### config.mk
export PLATFORM = asap7
export DESIGN_NAME = sap_ram_flat
export DESIGN_NICKNAME = d
export VERILOG_FILES = /design/src/rtl/sap_ram_if.sv /design/src/rtl/sap_ram.sv /design/src/flat_wrapper.sv
export SDC_FILE = /design/constraint.sdc
export NUM_CORES = 1
export LEC_CHECK = 0
export ABC_AREA = 1
export BUFFER_PORTS_ARGS = -buffer_cell BUFx2_ASAP7_75t_R
export CORE_ASPECT_RATIO = 0.5
export CORE_MARGIN = 1
export CORE_UTILIZATION = 25
export CORNER = BC
export DETAILED_ROUTE_END_ITERATION = 12
export SYNTH_ARGS = -nofsm -noshare
export SYNTH_HDL_FRONTEND = slang
export SYNTH_SLANG_ARGS = --single-unit
### constraint.sdc
# times in ps, capacitances in fF
create_clock -name clk -period 307 [get_ports clk]
set_input_delay 15.35 -clock clk [delete_from_list [all_inputs] [get_ports clk]]
set_output_delay 15.35 -clock clk [all_outputs]
set_load 1 [all_outputs]
### src/rtl/sap_ram_if.sv
// Bus-side signal bundle for the SAP program/data RAM: CPU read path plus
// the front-panel programming handshake.
interface sap_ram_if #(
    parameter int AW = 4,
    parameter int DW = 8
);
    logic [AW-1:0] addr;
    logic          ce;
    logic [DW-1:0] bus;
    logic          prog;
    logic [DW-1:0] pdata;
    logic          pvalid;
    logic          pready;
    logic          pdone;

    modport master (
        output addr, ce, prog, pdata, pvalid,
        input  bus, pready, pdone
    );

    modport slave (
        input  addr, ce, prog, pdata, pvalid,
        output bus, pready, pdone
    );
endinterface

### src/rtl/sap_ram.sv
// SAP program/data RAM: registered one-cycle read onto the shared bus in RUN,
// sequential fill from a valid/ready programming stream in PROG.
module sap_ram #(
    parameter int AW    = 4,
    parameter int DW    = 8,
    parameter int DEPTH = 2**AW
) (
    input logic    clk,
    input logic    clr,
    sap_ram_if.slave m
);
    typedef enum logic [1:0] {RUN, PROG, FULL} state_t;

    state_t        state, state_nx;
    logic [DW-1:0] mem [DEPTH];
    logic [DW-1:0] rdata;
    logic [AW-1:0] pptr;
    logic          pdone_q;
    logic          xfer;
    logic          last;

    assign xfer = m.pvalid && (state == PROG);
    assign last = (pptr == AW'(DEPTH - 1));

    // NOTE: every signal assigned here gets its default first, so no path
    // through the case can leave it unassigned and infer a latch.
    always_comb begin
        state_nx = state;
        unique case (state)
            RUN:  if (m.prog) state_nx = PROG;
            PROG: begin
                if (!m.prog)          state_nx = RUN;
                else if (xfer && last) state_nx = FULL;
            end
            FULL: if (!m.prog) state_nx = RUN;
            default: state_nx = RUN;
        endcase
    end

    // NOTE: state registers use non-blocking assignments so every flop
    // samples pre-edge values regardless of process evaluation order.
    always_ff @(posedge clk or negedge clr) begin
        if (!clr) begin
            state   <= RUN;
            pptr    <= '0;
            pdone_q <= 1'b0;
        end else begin
            state   <= state_nx;
            pdone_q <= (state_nx == FULL);
            if (state == RUN && m.prog) pptr <= '0;
            else if (xfer)              pptr <= pptr + 1'b1;
        end
    end

    // NOTE: the array sits in the async-reset block on purpose: a reset must
    // wipe any partially loaded program, so this maps to flops, not a RAM macro.
    always_ff @(posedge clk or negedge clr) begin
        if (!clr) begin
            for (int i = 0; i < DEPTH; i++) mem[i] <= '0;
            rdata <= '0;
        end else begin
            if (xfer)         mem[pptr] <= m.pdata;
            if (state == RUN) rdata     <= mem[m.addr];
        end
    end

    assign m.pready = (state == PROG);
    assign m.pdone  = pdone_q;
    assign m.bus    = (state == RUN && !m.ce) ? rdata : '0;
endmodule

### src/flat_wrapper.sv
// flat-port wrapper written by rule: the top's interface ports become plain ports
module sap_ram_flat 
#(
    parameter int AW    = 4,
    parameter int DW    = 8,
    parameter int DEPTH = 2**AW
)
  (clk, clr, m_addr, m_ce, m_prog, m_pdata, m_pvalid, m_bus, m_pready, m_pdone);
  sap_ram_if #(.AW(AW), .DW(DW)) m_i ();
  input logic clk;
  input logic clr;
  input wire logic [$bits(m_i.addr)-1:0] m_addr;
  input wire logic [$bits(m_i.ce)-1:0] m_ce;
  input wire logic [$bits(m_i.prog)-1:0] m_prog;
  input wire logic [$bits(m_i.pdata)-1:0] m_pdata;
  input wire logic [$bits(m_i.pvalid)-1:0] m_pvalid;
  output wire logic [$bits(m_i.bus)-1:0] m_bus;
  output wire logic [$bits(m_i.pready)-1:0] m_pready;
  output wire logic [$bits(m_i.pdone)-1:0] m_pdone;
  assign m_i.addr = m_addr;
  assign m_i.ce = m_ce;
  assign m_i.prog = m_prog;
  assign m_i.pdata = m_pdata;
  assign m_i.pvalid = m_pvalid;
  assign m_bus = m_i.bus;
  assign m_pready = m_i.pready;
  assign m_pdone = m_i.pdone;
  sap_ram #(.AW(AW), .DW(DW), .DEPTH(DEPTH)) u_core (.clk(clk), .clr(clr), .m(m_i));
endmodule
# Word-level counts from Yosys, hierarchy flattened

Index checks and enable logic that the tools add are counted.

Register bits after elaboration: 143
Word-level logic and storage cells: 52
Output and inout port bits: 10

Mux-type cells: 14
Reductions and logical operators: 8
Add/subtract/negate cells: 1
Bitwise operators: 2
Magnitude comparators: 3
Equal/unequal tests: 4

Operators by type and width:

| kind                | number |
|---|---|
| $bwmux 128          | 1 |
| $bmux 8 s4          | 1 |
| $demux 8 s4         | 1 |
| $mux 8              | 4 |
| $ge 5x5->1 const B  | 2 |
| $not 4->5           | 2 |
| $mux 2              | 4 |
| $mux 4              | 2 |
| $pmux 2 s3          | 1 |
| $logic_and 1x1->1   | 5 |
| $lt 5x1->1 const B  | 1 |
| $add 4x1->4 const B | 1 |
| $eq 2x2->1 const B  | 2 |
| $eq 4x4->1 const B  | 1 |
| $eq 2x1->1 const B  | 1 |
| $logic_not 2->1     | 1 |
| $reduce_bool 2->1   | 1 |
| $logic_not 1->1     | 1 |

# Longest topological paths before layout

Gate-level depths: netlist of run 1.

Depth after elaboration: 7
Gate-level depth with buffers: 9
Depth with buffers taken out: 7

# Least setup slack after synthesis of run 1

No wires, ideal clock.

Path kind: register to register
From: reg, netlist name u_core.m.pdone
To: reg u_core.state[0]
Library setup time: 14.8 ps
Setup slack: 107.0 ps
Cell stages (with the launch flop): 9
Data arrival time: 185.2 ps
Path buffers: 2
Path through: DFFASRHQNx1 -> INVx4 -> NOR2x2 -> AND2x4 -> AND3x2 -> BUFx6f -> NAND2x2 -> BUFx12f -> AND3x2

RTL lines:

| what                   | line          | RTL |
|---|---|---|
| end signal: assignment | sap_ram.sv:48 | `state <= state_nx;` |
| end: declaration       | sap_ram.sv:14 | `state_t state, state_nx;` |

==> run_results.csv, run 1 <==
group,metric,value,unit
die,initial_core_util,0.255,
hold_path,hold_depth,5,
run_status,status,"complete, no violations",
worst_setup_path,path_buf_inv,2,
worst_setup_path,cp.arrival,278,ps
synthesis,ys_seq_area_frac,0.438,
synthesis,synth_ff_type,"DFFASRHQNx1",
grt,overflow,0,
sta,finClkSkew,4.85,ps
die,die_height,17.7,um
worst_setup_path,start_kind,"flip-flop",
sta,fin_crit,232,ps
clocking,root_buffer,"BUFx8",
worst_setup_path,worst_path_max_delay_cell,"DFFASRHQNx1",
worst_setup_path,reg2regPathDepth,7,
sta,period_share,0.756,
sta,rsz0062_at_grt,"no",
synthesis,yosys.area.top_type,"DFFASRHQNx1",
synthesis,avgSynthCellArea,0.136,um^2
die,io_pins,27,
cells_and_area,drive_gt1_frac,0.107,
hold_path,holdCritPathClass,"in -> reg",
power_and_ir_drop,p_leak,0.0653,uW
power_and_ir_drop,power_density,15200,nW/um^2
sta,hold_viol,0,
routing,drt-total-wl,2.49,mm
worst_setup_path,worstPathRequired,353,ps
clocking,cts.clk_slew.worst_paths,11,ps
worst_setup_path,cp_slowest_stage_delay,54,ps
cells_and_area,multi_input_area,57.6,um^2
synthesis,ys_async_sr_fraction,1.00,
worst_setup_path,path_cells,"INVx4, NOR2x2, AND2x4, AND3x2, NAND2x2, AND3x2, BUFx2",
cells_and_area,final_net_count,1074,
worst_setup_path,endpoint_kind,"flip-flop",
routing,viasPerCell,6.42,
sta,max_slew.worst_pin.slew,188,ps
grt,global_route.usage.total,0.0522,
power_and_ir_drop,p_total,2120,uW
sta,holdWs,2.62,ps
sta,drv_slew,0,
placement,numPortBuffers,26,
routing,ant_nets,0,
clocking,clkSinkCount,142,
cells_and_area,num_antenna_cells,0,
die,die_area,590,um^2
grt,grt_pass1_wl,3.86,mm
clocking,htreeDepth,4,
worst_setup_path,crit_family,"simple AND/OR/NAND/NOR gates",
synthesis,yosysWarnings,1,
routing,drt_iter0_drc,101,
die,fp.dieW,33.4,um
flow_run,max-cap-violations,0,
cells_and_area,register_area,53.8,um^2
synthesis,synth_area,123,um^2
sta,slew_headroom,0.411,
worst_setup_path,crit_fanout,18,
placement,dp_hpwl,1.64,mm
synthesis,synth_common_cells,"NAND2x1 (228), INVx1 (154), OAI21x1 (144)",
synthesis,yosys-top-cells-area,"DFFASRHQNx1 (44%), NAND2x1 (16%), OAI21x1 (14%), AOI21x1 (5.5%), INVx1 (5.5%)",
routing,first_pass_iters,3,
synthesis,ys_ff_latch,142,
clocking,clock_path_buffers,2,
synthesis,synth.most_common_cell,"NAND2x1",
routing,vias,7782,
clocking,clk_latency,59,ps
synthesis,synth.distinct_cells,23,
synthesis,syn_inst,904,
placement,gp_congestion,0.555,
sta,setup_violations,0,
sta,tns,0,ps
hold_path,hp-start,"m_addr[3]",
worst_setup_path,r2r-start,"u_core.m.pdone",
grt,grt_pass1_vias,6707,
cells_and_area,syn_to_final_growth,13.4,%
die,rows,57,
power_and_ir_drop,irDropWorstVdd,5.39,mV
grt,grt_max_degree,81,
sta,max_freq,4.31,GHz
clocking,cts_made_buffers,17,
hold_path,whs_endpoint,"u_core.rdata[7]",
worst_setup_path,ff2ff_setup_slack,75,ps
worst_setup_path,crit_type,"reg -> reg",
cells_and_area,fill_cells,2137,
routing,drc,0,
clocking,cts_tree,"built",
worst_setup_path,cp_common_cell,"AND3x2",
die,coreArea,482,um^2
worst_setup_path,r2r-end,"u_core.state[0]",
synthesis,synth_top_area_frac,0.438,
routing,wl_per_cell,2.06,um
layout by cell type (no fill, tap or decap):
cell and count:
BUFx2 39, AND3x1 10, AND3x4 3, AND2x2 3, NAND2x1 228, INVx4 5
AND3x2 2, AND2x4 1, OAI21x1 144, TIEHIx1 142, BUFx3 6, AO21x1 33
AOI211x1 17, INVx2 1, AOI21x1 58, BUFx6f 2, INVx3 2, OA21x2 3
NAND2x2 22, DFFASRHQNx1 142, BUFx12 3, BUFx16f 16, INVx5 1, NOR2x1 27
NOR2x2 1, BUFx8 4, NOR3x1 1, INVx1 153
per-layer routing:
metal	wire, um	global-route usage
M7	0	0
M4	142	0.0106
M5	42	0.0114
M6	0	0
M3	1240	0.102
M2	1070	0.130
registers in the layout (all words and copies together), names as in the netlist:
signal          cells
u_core.pptr         4
u_core.rdata        8
u_core.m.pdone      1
u_core.mem        128
u_core.state        1
worst max-delay path by stage:
stage / end / cells past startpoint / from
CTS: u_core.state[0] / 7 / u_core.m.pdone
global placement: u_core.state[0] / 6 / u_core.m.pdone
detailed placement: u_core.state[0] / 6 / u_core.m.pdone
floorplan: u_core.state[0] / 8 / u_core.m.pdone
finish: u_core.state[0] / 7 / u_core.m.pdone
global route: u_core.state[0] / 7 / u_core.m.pdone
tightest hold or removal path: stages:
cell	delay, ps
BUFx2	11
BUFx2	14
BUFx2	18
OAI21x1	7
AOI21x1	7
area by class of cell:
class                      instances  share of cell area
clock buffer                      24              0.0474
clock inverter                     7             0.00429
inverter                         155              0.0490
multi-input combinational        553               0.413
sequential                       142               0.386
tap                              143              0.0299
tie                              142              0.0445
timing repair buffer              46              0.0257
timing repair:
action | 4_1_cts | 5_1_grt
endpoints found under the hold margin | 47 | 0
setup buffers | 0 | 0
gates resized for setup | 0 | 0
hold buffers | 13 | 0
report_power, final:
part           switching (uW)  internal [uW]  total (uW)
combinational             336            166         502
sequential               35.7            628         664
clock                     335            621         955
stage by stage:
step | instance area [um^2] | setup WS, ps | utilization | std cells
floorplan | 129 | 107 | - | 1045
global placement | 131 | 95.6 | 0.272 | 1168
detailed placement | 131 | 94.9 | 0.272 | 1168
CTS | 139 | 81.3 | 0.289 | 1212
global route | 139 | 71.9 | 0.289 | 1212
finish | 139 | 75.0 | 0.289 | 1212
kinds of logic after synthesis:
| logic type | Yosys count | share of synthesized area |
|---|---|---|
| simple gates | 298 | 0.227 |
| flops | 142 | 0.438 |
| buf+inv | 208 | 0.0932 |
| compound gates | 255 | 0.242 |
| other cells | 1 | 0.000356 |
(Power assumes the default switching activity.)
==> run 2, diff against run 1 <==
- clock period: 307 -> 190 ps (I/O delays scaled with it)
==> run_results.csv, run 2 (synthesized netlist as in run 1, its figures left out) <==
group,metric,value,unit
die,die_height,17.7,um
power_and_ir_drop,p_leak,0.0830,uW
worst_setup_path,start_kind,"flip-flop",
routing,drt-total-wl,2.67,mm
cells_and_area,final_cells,1328,
clocking,cts_tree,"built",
routing,drt_iter0_drc,121,
sta,max_slew.worst_pin.slew,134,ps
placement,dp_hpwl,1.77,mm
die,coreArea,482,um^2
cells_and_area,layout_common_cells,"NAND2x1 (225), INVx1 (153), OAI21x1 (144), DFFASRHQNx1 (142), TIEHIx1 (142)",
worst_setup_path,cp.arrival,236,ps
routing,wl_m3,1.34,mm
cells_and_area,fin_area,152,um^2
clocking,root_buffer,"BUFx8",
sta,setup_ws,-4.25,ps
routing,m2_length,1.05,mm
worst_setup_path,crit_fanout,16,
sta,setup_violations,39,
cells_and_area,num_antenna_cells,0,
die,fp.dieW,33.4,um
clocking,cts.clk_slew.worst_paths,10,ps
clocking,htreeDepth,4,
placement,dpl.cell_count,1229,
grt,overflow,0,
sta,tns,-74.7,ps
clocking,clk_latency,60,ps
worst_setup_path,endpoint_kind,"flip-flop",
grt,grt_pass1_vias,7506,
run_status,status,"finished with violations",
routing,drc,0,
sta,max_freq,5.15,GHz
sta,drv_slew,0,
clocking,clock_path_buffers,2,
sta,finClkSkew,5.64,ps
placement,numPortBuffers,26,
routing,first_pass_iters,4,
grt,grt_pass1_wl,4.10,mm
flow_run,max-cap-violations,0,
die,rows,57,
grt,global_route.usage.total,0.0551,
sta,hold_viol,0,
cells_and_area,final_common_cell,"NAND2x1",
routing,wl_per_cell,2.01,um
cells_and_area,final_core_util,0.316,
die,io_pins,27,
routing,vias,8512,
clocking,cts_made_buffers,17,
cells_and_area,largest_reg_flops,128,
power_and_ir_drop,irDropWorstVdd,7.58,mV
grt,grt_max_degree,44,
die,die_area,590,um^2
worst_setup_path,crit_type,"reg -> reg",
placement,gp_congestion,0.573,
routing,ant_nets,0,
sta,slew_headroom,0.582,
hold_path,holdCritPathClass,"in -> reg",
sta,holdWs,3.96,ps
cells_and_area,syn_to_final_growth,23.7,%
clocking,clkSinkCount,142,
routing,viasPerCell,6.41,
cells_and_area,largest-register,"u_core.mem",
routing,route.m4.wl,222,um
sta,period_share,1.02,
cells_and_area,final_net_count,1189,
cells_and_area,fill_cells,2185,
sta,rsz0062_at_grt,"yes",
run_status,violations,"setup timing",
die,initial_core_util,0.255,
placement,place_area,138,um^2
power_and_ir_drop,power_density,23100,nW/um^2
cells_and_area,drive_gt1_frac,0.197,
worst_setup_path,worstPathRequired,231,ps
cells_and_area,largestRegisters,"u_core.mem: 128 flops, u_core.rdata: 8 flops, u_core.pptr: 4 flops",
sta,fin_crit,194,ps
==> run 2: cell count changes in the layout (fill, tap and decap cells not counted) <==
cell     previous run  this run
AND2x2              3         2
AND2x4              1         2
BUFx12              3         5
BUFx2              39        40
BUFx24              0         2
BUFx3               6        94
BUFx6f              2        24
BUFx8               4         2
INVx3               2         4
INVx4               5         4
INVx5               1         0
NAND2x1           228       225
NAND2x2            22        28
==> run 2: metal layers <==
metal  global-route usage  up-vias  share of wire
M7                      0        -              0
M3                  0.113      405           0.50
M6                      0        0        0.00075
M5                 0.0125        2          0.024
M2                  0.132     4844           0.39
M1                      -     3199              -
M4                 0.0111       62          0.083
==> run 2: worst max-delay path: stages (launching register included) <==
cell and delay (ps):
DFFASRHQNx1 53, INVx4 9, NOR2x2 9, AND2x4 18, AND3x4 27, NAND2x2 21, BUFx3 23, OAI21x1 8
==> run 2: power breakdown <==
part / switching (uW) / internal, uW
sequential: 58.5 / 1010
clock: 532 / 1030
combinational: 568 / 312
==> run 2: area by class of cell <==
type / instances / area (um^2) / area share
tie cells: 142 / 6.21 / 0.0408
inverters: 155 / 6.84 / 0.0450
well taps: 143 / 4.17 / 0.0274
flip-flops and latches: 142 / 53.8 / 0.354
clock buffers: 25 / 6.79 / 0.0447
repair buffers: 158 / 15.4 / 0.101
clock inverters: 7 / 0.554 / 0.00364
multi-input cells: 556 / 58.3 / 0.383
==> run 2: stage by stage <==
stage               power [uW]  setup WS [ps]
finish                    3520          -4.25
global route              3620          -9.41
CTS                       3510         -0.397
detailed placement        1930          -4.39
global placement          1920          -2.15
floorplan                 1800          -8.94
==> run 2: path summary, 6_finish.rpt <==
check	from	endpoint	slack [ps]	cells after the start
worst max-delay path	u_core.m.pdone	u_core.mem[36]	-4	7
worst min-delay path	m_pdata[5]	u_core.mem[37]	4	4
worst max register to register	u_core.m.pdone	u_core.mem[36]	-4	7
worst min register to register	u_core.mem[77]	u_core.mem[77]	48	3
max in group asynchronous	clr	u_core.mem[112]	122	5
min in group asynchronous	clr	u_core.mem[91]	5	5
==> run 2: repair_timing <==
action,in CTS,in global routing
setup endpoints to repair,68,121
gates resized for setup,10,12
endpoints found under the hold margin,142,0
hold buffers,21,0
setup buffers,22,19
pin swaps,8,9
cloned,2,3
